The PDK used here is ASAP7 with modified .lib files: the timing, capacitance and power values were changed, while the .lef, .gds and wire RC files are unchanged. All results below are for the modified .lib, and differ from what the original PDK gives.

$ cat src/rtl/misr_ora.sv
// LBIST output response analyzer: Galois MISR compaction of CUT responses with a
// registered golden-signature verdict. Optional X-masking input under MISR_X_MASK_EN.
module misr_ora #(
  parameter int unsigned       BITS   = 3,
  parameter logic [BITS-1:0]   POLY   = 3'b011,
  parameter logic [BITS-1:0]   GOLDEN = 3'b011,
  parameter int unsigned       CW     = 8
) (
  input  logic            clk,
  input  logic            rst,
  input  logic            start,
  input  logic [BITS-1:0] resp,
  input  logic            resp_valid,
  input  logic            end_in,
`ifdef MISR_X_MASK_EN
  input  logic [BITS-1:0] resp_mask,
`endif
  output logic [BITS-1:0] signature,
  output logic [CW-1:0]   count,
  output logic            busy,
  output logic            done,
  output logic            pass
);

  typedef enum logic [1:0] {
    S_IDLE    = 2'd0,
    S_COMPACT = 2'd1,
    S_CHECK   = 2'd2,
    S_DONE    = 2'd3
  } state_t;

  state_t          r_state;
  state_t          w_state_next;
  logic            w_clear;
  logic            w_update;
  logic [BITS-1:0] w_resp_eff;
  logic [BITS-1:0] w_sig_next;
  logic [BITS-1:0] r_sig;
  logic [CW-1:0]   r_count;
  logic            r_busy;
  logic            r_done;
  logic            r_pass;

`ifdef MISR_X_MASK_EN
  // Unknown bits are forced to 0 so they cannot corrupt the signature.
  assign w_resp_eff = resp & ~resp_mask;
`else
  assign w_resp_eff = resp;
`endif

  assign w_sig_next = {r_sig[BITS-2:0], 1'b0} ^ (r_sig[BITS-1] ? POLY : '0) ^ w_resp_eff;

  // Next-state and datapath control
  always_comb begin
    w_state_next = r_state;
    w_clear      = 1'b0;
    w_update     = 1'b0;
    case (r_state)
      S_IDLE: begin
        if (start) begin
          w_state_next = S_COMPACT;
          w_clear      = 1'b1;
        end
      end
      S_COMPACT: begin
        w_update = resp_valid;
        if (end_in) begin
          w_state_next = S_CHECK;
        end
      end
      S_CHECK: begin
        w_state_next = S_DONE;
      end
      S_DONE: begin
        if (start) begin
          w_state_next = S_COMPACT;
          w_clear      = 1'b1;
        end
      end
      default: begin
        w_state_next = S_IDLE;
      end
    endcase
  end

  // State, signature, counter and verdict registers
  always_ff @(posedge clk) begin
    if (!rst) begin
      r_state <= S_IDLE;
      r_sig   <= '0;
      r_count <= '0;
      r_busy  <= 1'b0;
      r_done  <= 1'b0;
      r_pass  <= 1'b0;
    end else begin
      r_state <= w_state_next;
      r_busy  <= (w_state_next == S_COMPACT) || (w_state_next == S_CHECK);
      r_done  <= (w_state_next == S_DONE);
      if (w_clear) begin
        r_sig   <= '0;
        r_count <= '0;
        r_pass  <= 1'b0;
      end else begin
        if (w_update) begin
          r_sig <= w_sig_next;
          if (!(&r_count)) begin
            r_count <= r_count + CW'(1);
          end
        end
        if (r_state == S_CHECK) begin
          r_pass <= (r_sig == GOLDEN);
        end
      end
    end
  end

  assign signature = r_sig;
  assign count     = r_count;
  assign busy      = r_busy;
  assign done      = r_done;
  assign pass      = r_pass;

endmodule

$ cat config.mk
export PLATFORM = asap7
export DESIGN_NAME = misr_ora
export DESIGN_NICKNAME = d
export VERILOG_FILES = /design/src/rtl/misr_ora.sv
export SDC_FILE = /design/constraint.sdc
export NUM_CORES = 1
export LEC_CHECK = 0
export ABC_AREA = 1
export BC_NLDM_LIB_FILES = /design/modified/asap7sc7p5t_AO_RVT_FF_nldm_211120.lib /design/modified/asap7sc7p5t_INVBUF_RVT_FF_nldm_220122.lib /design/modified/asap7sc7p5t_OA_RVT_FF_nldm_211120.lib /design/modified/asap7sc7p5t_SIMPLE_RVT_FF_nldm_211120.lib /design/modified/asap7sc7p5t_SEQ_RVT_FF_nldm_220123.lib
export BUFFER_PORTS_ARGS = -buffer_cell BUFx2_ASAP7_75t_R
export CORE_MARGIN = 2
export CORE_UTILIZATION = 54
export CORNER = BC
export DETAILED_ROUTE_END_ITERATION = 10
export PLACE_DENSITY = 0.9
export SKIP_CTS_REPAIR_TIMING = 1
export SLEW_MARGIN = 25
export SYNTH_ARGS = -nofsm -noshare
export SYNTH_HDL_FRONTEND = slang
export SYNTH_SLANG_ARGS = --single-unit
$ cat constraint.sdc
# times in ps, capacitances in fF
create_clock -name clk -period 280 [get_ports clk]
set_input_delay 56 -clock clk [delete_from_list [all_inputs] [get_ports clk]]
set_output_delay 56 -clock clk [all_outputs]
set_load 0.5 [all_outputs]
$ cat asap7_excerpts/config.mk
# From asap7/config.mk (excerpt)
# A value set with ?= is a default, which the design's own settings replace.
export DONT_USE_CELLS          = *x1p*_ASAP7* *xp*_ASAP7*
export DONT_USE_CELLS          += SDF* ICG*
export MIN_ROUTING_LAYER       ?= M2
export MIN_CLK_ROUTING_LAYER   ?= M4
export MAX_ROUTING_LAYER       ?= M7
$ cat asap7_excerpts/tech.lef
# From asap7/lef/asap7_tech_1x_201209.lef (excerpt)
LAYER M1
  TYPE ROUTING ;
  DIRECTION VERTICAL ;
  PITCH 0.036 ;
  WIDTH 0.018 ;
END M1
LAYER M2
  TYPE ROUTING ;
  DIRECTION HORIZONTAL ;
  WIDTH 0.018 ;
  PITCH 0.045 0.036 ;
END M2
LAYER M3
  TYPE ROUTING ;
  DIRECTION VERTICAL ;
  PITCH 0.036 ;
  WIDTH 0.018 ;
END M3
LAYER M4
  TYPE ROUTING ;
  DIRECTION HORIZONTAL ;
  PITCH 0.048 ;
  WIDTH 0.024 ;
END M4
LAYER M5
  TYPE ROUTING ;
  DIRECTION VERTICAL ;
  PITCH 0.048 ;
  WIDTH 0.024 ;
END M5
LAYER M6
  TYPE ROUTING ;
  DIRECTION HORIZONTAL ;
  PITCH 0.064 ;
  WIDTH 0.032 ;
END M6
LAYER M7
  TYPE ROUTING ;
  DIRECTION VERTICAL ;
  PITCH 0.064 ;
  WIDTH 0.032 ;
  TYPE ROUTING ;
  DIRECTION VERTICAL ;
END M7
# From asap7/lef/asap7sc7p5t_28_R_1x_220121a.lef (excerpt)
SITE asap7sc7p5t
  CLASS CORE ;
  SIZE 0.054 BY 0.270 ;
END asap7sc7p5t
$ cat asap7_excerpts/setRC.tcl
# From asap7/setRC.tcl (excerpt)
# Resistance in kohm and capacitance in fF, per um of wire. Final timing uses extracted values instead.
set_layer_rc -layer M2 -resistance 4.62311E-02 -capacitance 1.84542E-01
set_layer_rc -layer M3 -resistance 3.63251E-02 -capacitance 1.53955E-01
set_layer_rc -layer M4 -resistance 2.03083E-02 -capacitance 1.89434E-01
set_layer_rc -layer M5 -resistance 1.93005E-02 -capacitance 1.71593E-01
set_layer_rc -layer M6 -resistance 1.18619E-02 -capacitance 1.76146E-01
set_layer_rc -layer M7 -resistance 1.25311E-02 -capacitance 1.47030E-01
set_wire_rc -signal -resistance 3.23151E-02 -capacitance 1.73323E-01
set_wire_rc -clock -resistance 5.13971E-02 -capacitance 1.44549E-01
$ cat asap7_excerpts/modified/cells.lib
/* modified .lib (not the original values) */
/* Excerpt of the modified library that the flow read. It holds, for a selection of cell families,
   the type with the most total area after synthesis. Some cells of the worst setup path after
   layout are included. Delay tables are given for some arcs of that path, cut to the rows and
   columns near its slews and loads. The other tables are samples, cut to their first index points.
   Units and nominal conditions, the same in each file, are given once. Everything else is left out.
   */
/* /design/modified/asap7sc7p5t_AO_RVT_FF_nldm_211120.lib (modified) */
library (asap7sc7p5t_AO_RVT_FF_nldm_211120) {
  delay_model : table_lookup;
  capacitive_load_unit (1,ff);
  leakage_power_unit : "1pW";
  time_unit : "1ps";
  voltage_unit : "1V";
  input_threshold_pct_fall : 50;
  input_threshold_pct_rise : 50;
  nom_voltage : 0.77;
  output_threshold_pct_fall : 50;
  output_threshold_pct_rise : 50;
  slew_lower_threshold_pct_fall : 10;
  slew_lower_threshold_pct_rise : 10;
  slew_upper_threshold_pct_fall : 90;
  slew_upper_threshold_pct_rise : 90;
  lu_table_template (delay_template_7x7_x1) {
    variable_1 : input_net_transition;
    variable_2 : total_output_net_capacitance;
  }
  power_lut_template (power_template_7x7_x1) {
    variable_1 : input_transition_time;
    variable_2 : total_output_net_capacitance;
  }
  cell (AOI21x1_ASAP7_75t_R) {
    area : 0.11664;
    leakage_power () {
      value : 77.5609;
    }
    pin (Y) {
      direction : output;
      function : "(!A1 * !B) + (!A2 * !B)";
      timing () {
        related_pin : "A1";
        timing_sense : negative_unate;
        timing_type : combinational;
        cell_rise (delay_template_7x7_x1) {
          index_1 ("5, 10, 20");
          index_2 ("0.36, 0.72, 1.44");
          values ( \
            "5.37133, 6.30393, 8.08088", \
            "6.21752, 7.25429, 9.06201", \
            "7.37524, 8.56904, 10.7004" \
          );
        }
      }
      internal_power () {
        related_pin : "B";
        when : "(!A1 * !A2)";
        rise_power (power_template_7x7_x1) {
          index_1 ("5, 10");
          index_2 ("0.36, 0.72");
          values ( \
            "0.285824, 0.290032", \
            "0.281014, 0.283349" \
          );
        }
      }
    }
    pin (A1) {
      direction : input;
      capacitance : 1.1654;
    }
    pin (A2) {
      direction : input;
      capacitance : 1.02438;
    }
    pin (B) {
      direction : input;
      capacitance : 1.16712;
    }
  }
}
/* /design/modified/asap7sc7p5t_INVBUF_RVT_FF_nldm_220122.lib (modified) */
library (asap7sc7p5t_INVBUF_RVT_FF_nldm_211120) {
  lu_table_template (delay_template_7x7_x1) {
    variable_1 : input_net_transition;
    variable_2 : total_output_net_capacitance;
  }
  cell (BUFx2_ASAP7_75t_R) {
    area : 0.0729;
    pin (Y) {
      direction : output;
      function : "A";
      timing () {
        related_pin : "A";
        timing_sense : positive_unate;
        timing_type : combinational;
        cell_rise (delay_template_7x7_x1) {
          index_1 ("40, 80");
          index_2 ("1.44, 2.88");
          values ( \
            "33.1001, 36.8626", \
            "40.7102, 44.6814" \
          );
        }
      }
    }
    pin (A) {
      direction : input;
      capacitance : 0.530879;
    }
  }
  cell (BUFx6f_ASAP7_75t_R) {
    area : 0.1458;
    leakage_power () {
      value : 187.87;
    }
    pin (Y) {
      direction : output;
      function : "A";
    }
    pin (A) {
      direction : input;
      capacitance : 1.22651;
    }
  }
  cell (INVx1_ASAP7_75t_R) {
    area : 0.04374;
    leakage_power () {
      value : 26.093;
    }
    pin (Y) {
      direction : output;
      function : "!A";
      timing () {
        related_pin : "A";
        timing_sense : negative_unate;
        timing_type : combinational;
        cell_rise (delay_template_7x7_x1) {
          index_1 ("40, 80");
          index_2 ("1.44, 2.88");
          values ( \
            "23.6947, 33.0187", \
            "32.0169, 44.4459" \
          );
        }
      }
    }
    pin (A) {
      direction : input;
      capacitance : 0.526461;
    }
  }
}
/* /design/modified/asap7sc7p5t_OA_RVT_FF_nldm_211120.lib (modified) */
library (asap7sc7p5t_OA_RVT_FF_nldm_211120) {
  lu_table_template (delay_template_7x7_x1) {
    variable_1 : input_net_transition;
    variable_2 : total_output_net_capacitance;
  }
  power_lut_template (power_template_7x7_x1) {
    variable_1 : input_transition_time;
    variable_2 : total_output_net_capacitance;
  }
  cell (OAI21x1_ASAP7_75t_R) {
    area : 0.11664;
    leakage_power () {
      value : 95.2376;
    }
    pin (Y) {
      direction : output;
      function : "(!A1 * !A2) + (!B)";
      timing () {
        related_pin : "A1";
        timing_sense : negative_unate;
        timing_type : combinational;
        cell_rise (delay_template_7x7_x1) {
          index_1 ("5, 10");
          index_2 ("0.72, 1.44");
          values ( \
            "7.24289, 9.06304", \
            "8.67304, 10.4646" \
          );
        }
      }
      internal_power () {
        related_pin : "B";
        when : "(!A1 * A2)";
        rise_power (power_template_7x7_x1) {
          index_1 ("5, 10");
          index_2 ("0.72, 1.44, 2.88");
          values ( \
            "0.345215, 0.35189, 0.361174", \
            "0.337218, 0.341246, 0.349756" \
          );
        }
      }
    }
    pin (A1) {
      direction : input;
      capacitance : 0.904623;
    }
    pin (A2) {
      direction : input;
      capacitance : 0.787612;
    }
    pin (B) {
      direction : input;
      capacitance : 1.00659;
    }
  }
}
/* /design/modified/asap7sc7p5t_SIMPLE_RVT_FF_nldm_211120.lib (modified) */
library (asap7sc7p5t_SIMPLE_RVT_FF_nldm_250407) {
  lu_table_template (delay_template_7x7) {
    variable_1 : input_net_transition;
    variable_2 : total_output_net_capacitance;
  }
  cell (AND3x1_ASAP7_75t_R) {
    area : 0.08748;
    cell_leakage_power : 77.3788;
    leakage_power () {
      value : 77.3788;
    }
    pin (Y) {
      direction : output;
      function : "(A * B * C)";
      timing () {
        related_pin : "A";
        timing_sense : positive_unate;
        timing_type : combinational;
        cell_rise (delay_template_7x7) {
          index_1 ("5, 10, 20");
          index_2 ("0.72, 1.44");
          values ( \
            "18.2792, 21.2501", \
            "19.7365, 22.6908", \
            "22.6251, 25.5949" \
          );
        }
      }
    }
    pin (A) {
      direction : input;
      capacitance : 0.614123;
    }
    pin (B) {
      direction : input;
      capacitance : 0.5757;
    }
    pin (C) {
      direction : input;
      capacitance : 0.606692;
    }
  }
  cell (NAND2x1_ASAP7_75t_R) {
    area : 0.08748;
    cell_leakage_power : 54.7671;
    leakage_power () {
      value : 54.7671;
    }
    pin (Y) {
      direction : output;
      function : "(!A) + (!B)";
      timing () {
        related_pin : "A";
        timing_sense : negative_unate;
        timing_type : combinational;
        cell_rise (delay_template_7x7) {
          index_1 ("5, 10");
          index_2 ("0.72, 1.44");
          values ( \
            "12.1753, 15.3188", \
            "14.7485, 17.9109" \
          );
        }
      }
    }
    pin (A) {
      direction : input;
      capacitance : 1.07898;
    }
    pin (B) {
      direction : input;
      capacitance : 1.08055;
    }
  }
  cell (NOR2x1_ASAP7_75t_R) {
    area : 0.08748;
    cell_leakage_power : 48.6253;
    leakage_power () {
      value : 48.6253;
    }
    pin (Y) {
      direction : output;
      function : "(!A * !B)";
      timing () {
        related_pin : "A";
        timing_sense : negative_unate;
        timing_type : combinational;
        cell_rise (delay_template_7x7) {
          index_1 ("5, 10, 20");
          index_2 ("0.72, 1.44, 2.88");
          values ( \
            "10.7085, 13.6899, 19.5212", \
            "12.632, 15.7086, 21.569", \
            "15.1101, 18.7782, 25.2901" \
          );
        }
      }
    }
    pin (A) {
      direction : input;
      capacitance : 0.969602;
    }
    pin (B) {
      direction : input;
      capacitance : 0.982729;
    }
  }
  cell (OR5x1_ASAP7_75t_R) {
    area : 0.11664;
    cell_leakage_power : 59.8968;
    leakage_power () {
      value : 59.8968;
    }
    pin (Y) {
      direction : output;
      function : "(A) + (B) + (C) + (D) + (E)";
      timing () {
        related_pin : "A";
        timing_sense : positive_unate;
        timing_type : combinational;
        cell_rise (delay_template_7x7) {
          index_1 ("5, 10, 20");
          index_2 ("0.72, 1.44");
          values ( \
            "12.4349, 14.6566", \
            "14.0106, 16.232", \
            "16.6171, 18.8624" \
          );
        }
      }
    }
    pin (A) {
      direction : input;
      capacitance : 0.470892;
    }
    pin (B) {
      direction : input;
      capacitance : 0.433657;
    }
    pin (C) {
      direction : input;
      capacitance : 0.431993;
    }
    pin (D) {
      direction : input;
      capacitance : 0.43233;
    }
    pin (E) {
      direction : input;
      capacitance : 0.466169;
    }
  }
  cell (XNOR2x2_ASAP7_75t_R) {
    area : 0.16038;
    cell_leakage_power : 132.754;
    leakage_power () {
      value : 132.754;
    }
    pin (Y) {
      direction : output;
      function : "(A * B) + (!A * !B)";
      timing () {
        related_pin : "A";
        timing_sense : non_unate;
        timing_type : combinational;
        cell_rise (delay_template_7x7) {
          index_1 ("5, 10, 20");
          index_2 ("1.44, 2.88");
          values ( \
            "20.3206, 22.5426", \
            "21.4529, 23.6802", \
            "23.4346, 25.6591" \
          );
        }
      }
    }
    pin (A) {
      direction : input;
      capacitance : 0.833325;
    }
    pin (B) {
      direction : input;
      capacitance : 0.781042;
    }
  }
}
/* /design/modified/asap7sc7p5t_SEQ_RVT_FF_nldm_220123.lib (modified) */
library (asap7sc7p5t_SEQ_RVT_FF_nldm_220123) {
  lu_table_template (delay_template_7x7) {
    variable_1 : input_net_transition;
    variable_2 : total_output_net_capacitance;
  }
  power_lut_template (passive_power_template_7x1) {
    variable_1 : input_transition_time;
  }
  cell (DFFHQNx1_ASAP7_75t_R) {
    area : 0.2916;
    leakage_power () {
      value : 94.9397;
    }
    pin (QN) {
      direction : output;
      function : "IQN";
      timing () {
        related_pin : "CLK";
        timing_sense : non_unate;
        timing_type : rising_edge;
        cell_fall (delay_template_7x7) {
          index_1 ("10, 20, 40, 80");
          index_2 ("5.76, 11.52");
          values ( \
            "73.2551, 94.0708", \
            "77.0802, 97.9386", \
            "82.607, 103.451", \
            "89.9088, 110.73" \
          );
        }
      }
    }
    pin (CLK) {
      direction : input;
      capacitance : 0.490689;
      internal_power () {
        when : "(!D * !QN)";
        fall_power (passive_power_template_7x1) {
          index_1 ("5, 10, 20");
          values ( \
            "0.839429, 0.832653, 0.826622" \
          );
        }
      }
    }
    pin (D) {
      direction : input;
      capacitance : 0.584069;
    }
    ff (IQN,IQNN) {
      clocked_on : "CLK";
      next_state : "!D";
    }
  }
}
The following results are with the modified .lib, not the original.
# == After elaboration in Yosys (flattened, before gate mapping) ==
# Index checks and enable logic that the tools add are counted.
# word_totals
out_inout_bits,14
ff_bits,16
wordCells,31
# classes
addsub,1
muxes,7
eq_ne,7
reduce_logical,6
n_bitwise,4
# ops
operator,count
8-bit by 1-bit adder with 8-bit output (second input constant),1
2-bit == test (second input constant),4
8-bit AND reduction,1
2-bit two-way mux,3
2-bit case mux with 3 select lines,1
2-bit by 1-bit == test with 1-bit output (second input constant),2
2-bit OR reduction,2
3-bit by 2-bit == test with 1-bit output (second input constant),1
1-bit two-way mux,3
3-bit by 2-bit XOR with 3-bit output,1
3-bit XOR,1
2-bit logical NOT,1
1-bit inverter,2
2-bit AND reduction,1
1-bit logical OR,1

# == Longest topological paths before layout ==
# logic_depth
ltp_word,5
ltp_mapped,7

# == Least setup slack after synthesis ==
# Ideal clock, no wire load.
# synth_path
path_type,register -> register
from,register r_state[1]
to,"register r_sig[0], in the netlist signature[0]"
stages_incl_launch_ff,8
setup_slack_ps,71.7
arrival_time_ps,198.4
path_buffers,2
cell_sequence,DFFHQNx1 INVx4 NOR2x2 OAI21x1 BUFx6f INVx5 OA211x2 BUFx6f
# synth_between
elab_chain_len,4
word_cells_on_any_way,7
classes_between,eq/ne (2); mux (2); reduce/logical (3)
# synth_lines
element,line_no,source
start: declaration,32,state_t r_state;
start signal: assignment,96,r_state <= w_state_next;
2-bit == test or 2-bit logical NOT (tied branches),58,case (r_state)
2-bit OR reduction (no source line),n/a,
1-bit two-way mux,n/a,
2-bit OR reduction (no source line),n/a,
end signal: assignment,105,r_sig <= w_sig_next;
end: declaration,38,logic [BITS-1:0] r_sig;
# Parallel ways exist; a longest one is shown, timed or not.
# A chain may end at the register's enable or synchronous reset.

# == Final worst setup path ==
# layout_path
from,"register r_count[0], in the netlist count[0]"
to,output port count[0]
# layout_lines
element,line_no,source
start: declaration,39,logic [CW-1:0] r_count;
start signal: assignment,107,r_count <= r_count + CW'(1);
end: declaration,19,"output logic [CW-1:0] count,"
# No word-level cell between the ends.

# == Use of the excerpt's cells after synthesis ==
# synth_cells_by_type
lib_cell,count,area_um2
DFFHQNx1,16,4.666
AOI21x1,12,1.400
OAI21x1,9,1.050
NOR2x1,10,0.875
BUFx6f,4,0.583
INVx1,13,0.569
NAND2x1,6,0.525
XNOR2x2,3,0.481
AND3x1,5,0.437
OR5x1,1,0.117
BUFx2,1,0.073
other types (15),29,2.887
all cells,109,13.661

# == Cell delays on the worst setup path of the routed design ==
# Extracted parasitics: loads include the wires, and delays are computed at the effective capacitance, not at the whole load.
# layout_launch
path_type,register -> output
launch_clock_arrival_ps,50.5
# layout_arcs
lib_cell,pins,edges,wire_delay_in_ps,in_slew_ps,fanout,load_cap_fF,arc_delay_ps,t_out_ps
DFFHQNx1,CLK -> QN,rise -> fall,0.0,29.3,5,5.86,79.8,130.3
INVx1,A -> Y,fall -> rise,0.3,55.8,3,2.25,32.9,163.5
BUFx2,A -> Y,rise -> rise,0.1,41.0,1,0.73,31.4,195.0
# layout_capture
arrival_time_ps,195.1
required_ps,224.0
setup_slack_ps,28.9

The following results are with the modified .lib, not the original.
==> reports/qor.txt <==
post-synthesis area per instance = 0.125 sq um
hpwl dp = 196 um
crit path DAT = 195 ps
status = complete, no violations
Post-route DRC = 0
clock tree from TritonCTS = built
violation count after the first detailed-route iteration = 39
nature of the critical path startpoint = register
required time worst endpoint = 224 ps
Leakage Power = 7.45 nW
Die ar. = 81.5 sq um
Crit Path Max Fanout = 5
Switching Share = 0.239
most frequent cell after synthesis = DFFHQNx1_ASAP7_75t_R
Adder-Cell Fraction of Synth Area = 0
cell depth of the worst flop-to-flop path = 6
length of the first detailed-routing pass in iterations = 2
setup slack after layout = 28.9 ps
headroom to the max-slew limit = 0.750
share of the synthesized area in the top cell type = 0.342
number of cells produced by synthesis = 109
Overall Power = 176 uW
asr flop ratio synth = 0
maximum clock rate = 3980 MHz
FF-to-FF End = count[1]$_SDFFE_PP0P_
most instantiated flip-flop cell in the synthesis netlist = DFFHQNx1_ASAP7_75t_R
Hold Violations, Final = 0
Seq pwr share = 0.607
wirelength, routed = 228 um
critical path class = reg2out
Sw Pwr = 42.0 uW
antenna diode count = 0
setup repair after global routing missed its margin = false
Synth Cell Area = 13.7 sq um
total number of yosys warnings = 1
width of the chip = 9.03 um
setup slack at placement = 54.8 ps
simple logic cell fraction of the synthesized area = 0.223
clock period minus worst slack = 251 ps
capture point of the critical path = count[0]
combinational family with the most area after synthesis = compound AO/OA/AOI/OAI gates
Netlist cell types = 26
synthesized net count = 117
Comb power frac = 0.161
worst hold path type = in2reg
H-tree Lvls = 1
GP Congestion = 0.500
area delta synth->final = 15.7%
post-synthesis sequential element count = 16
num rows = 18
wire per inst = 1.39 um
endpoint class of the critical path = output pin
net count of the finished layout = 138
clock group share of total power = 0.232
first-pass GRT wire length = 396 um
clock buffers created by TritonCTS = 3
number of max-slew violations in the final report = 0
Int Power = 134 uW
transition time of the tightest slew-check pin = 79.9 ps
Total Routing Usage GR = 0.0379
Skew-Pair Late Insertion Delay = 51 ps
Num Clock Sinks = 16
maximum number of pins on one net before global-route repair = 10
leftover overflow at the end of global routing = 0
number of top-level pins = 22
worst IR drop on VDD = 0.00376 V
via count = 919
Fin Setup TNS = 0 ps
share of the synthesized area in compound gates (AO/OA/AOI/OAI) = 0.264
DRT antenna net count = 0
startpoint of the worst register-to-register path = r_state[0]$_SDFF_PN0_
library cell with the largest summed area after synthesis = DFFHQNx1_ASAP7_75t_R
post-route worst hold slack = 19.6 ps
initial standard-cell utilization of the core = 0.566
ranking of synthesized cells by area = DFFHQNx1_ASAP7_75t_R 34%, AOI21x1_ASAP7_75t_R 10%, OAI21x1_ASAP7_75t_R 7.7%, NOR2x1_ASAP7_75t_R 6.4%, BUFx6f_ASAP7_75t_R 4.3%
post-synthesis share of cell area spent on xor and xnor gates = 0.0470
vias in the first global route = 899
Clk pin slew, worst setup/hold paths = 30 ps
height of the chip = 9.03 um
fill count = 134
Final setup violation count = 0
Fin Clk Skew = 2.85 ps
power density normalized to cell area = 11,100 nW/um^2
layout cell share with drive strength beyond 1 = 0.359
worst setup slack for register-to-register paths = 52 ps
vias per cell = 5.60
Period Utilization, post-route = 0.897
root cell of the clock tree = BUFx2_ASAP7_75t_R
list of most frequent post-synthesis cells = 16 x DFFHQNx1_ASAP7_75t_R, 13 x INVx1_ASAP7_75t_R, 12 x AOI21x1_ASAP7_75t_R
share of the yosys chip area belonging to registers = 0.342
Core Box Area = 24.1 sq um
start point of the critical path = count[0]$_SDFFE_PP0P_
I/O Buffers = 21
max-cap check violation count = 0
worst-case clock buffer depth = 2
final core area utilization = 0.655
## worst max-delay path, stage by stage (launching register included)
cell and delay, ps:
DFFHQNx1_ASAP7_75t_R 80, INVx1_ASAP7_75t_R 33, BUFx2_ASAP7_75t_R 31
## cell families (layout without fill, tap and decap cells)
family	Yosys count	in the layout
and+or+nand+nor	32	32
AOI/OAI and AO/OA	32	32
xor gates and xnor gates	4	4
buffers and inverters	25	44
DFF	16	16
## cell type report
type / instances / area, sq um / share of cell area
clock buffers: 3 / 0.219 / 0.0138
inverters: 20 / 1.05 / 0.0664
multi-input cells: 68 / 7.29 / 0.461
flip-flops and latches: 16 / 4.67 / 0.295
well taps: 36 / 1.05 / 0.0664
repair buffers: 21 / 1.53 / 0.0969
## worst min path at each step
stage          depth (start not counted)               endpoint  slack, ps             startpoint
6_report                               2        busy$_SDFF_PN0_         20                    rst
5_1_grt                                2        busy$_SDFF_PN0_         19                    rst
4_1_cts                                2        busy$_SDFF_PN0_         19                    rst
3_5_place_dp                           1  count[7]$_SDFFE_PP0P_         52  count[7]$_SDFFE_PP0P_
3_3_place_gp                           1  count[7]$_SDFFE_PP0P_         51  count[7]$_SDFFE_PP0P_
2_1_floorplan                          1  count[7]$_SDFFE_PP0P_         49  count[7]$_SDFFE_PP0P_
## power by group through the flow
stage,combinational (mW),clock [mW],sequential (mW)
4_1_cts,0.0284,0.0409,0.107
3_3_place_gp,0.0279,0,0.110
2_1_floorplan,0.0259,0,0.110
5_1_grt,0.0297,0.0436,0.107
3_5_place_dp,0.0283,0,0.111
6_report,0.0283,0.0407,0.107
## layout by cell type (no fill, tap or decap)
cell	netlist	routed
NOR2x2_ASAP7_75t_R	2	2
NAND2x2_ASAP7_75t_R	1	1
INVx5_ASAP7_75t_R	1	1
DFFHQNx1_ASAP7_75t_R	16	16
AND3x2_ASAP7_75t_R	1	1
OAI21x1_ASAP7_75t_R	9	9
OR3x1_ASAP7_75t_R	1	1
OA21x2_ASAP7_75t_R	1	1
INVx4_ASAP7_75t_R	1	1
XOR2x2_ASAP7_75t_R	1	1
AND3x1_ASAP7_75t_R	5	5
OA211x2_ASAP7_75t_R	3	3
AND4x1_ASAP7_75t_R	1	1
AO21x1_ASAP7_75t_R	6	6
NOR2x1_ASAP7_75t_R	10	10
OR4x1_ASAP7_75t_R	1	1
OR5x1_ASAP7_75t_R	1	1
INVx1_ASAP7_75t_R	13	13
INVx2_ASAP7_75t_R	5	5
AND2x2_ASAP7_75t_R	3	3
XNOR2x2_ASAP7_75t_R	3	3
AOI211x1_ASAP7_75t_R	1	1
BUFx2_ASAP7_75t_R	1	24
NAND2x1_ASAP7_75t_R	6	6
AOI21x1_ASAP7_75t_R	12	12
## registers in the layout (all words and copies together) (netlist names)
| name | cells |
|---|---|
| pass | 1 |
| count | 8 |
| busy | 1 |
| signature | 3 |
| r_state | 2 |
| done | 1 |
## routing by layer
layer | vias up | GRT usage | routed length (um)
M1 | 390 | - | -
M2 | 468 | 0.0740 | 80
M3 | 45 | 0.0751 | 113
M4 | 16 | 0.0210 | 23
M5 | 0 | 0.0151 | 11
M6 | 0 | 0 | 0
M7 | - | 0 | 0
## stage by stage
step                      cell area (sq um)  cells
after floorplan                        13.7    109
after global placement                 15.6    161
after detailed placement               15.6    161
after CTS                              15.8    164
after global routing                   15.8    164
final                                  15.8    164
No activity file was read; power rests on OpenSTA's default activity.
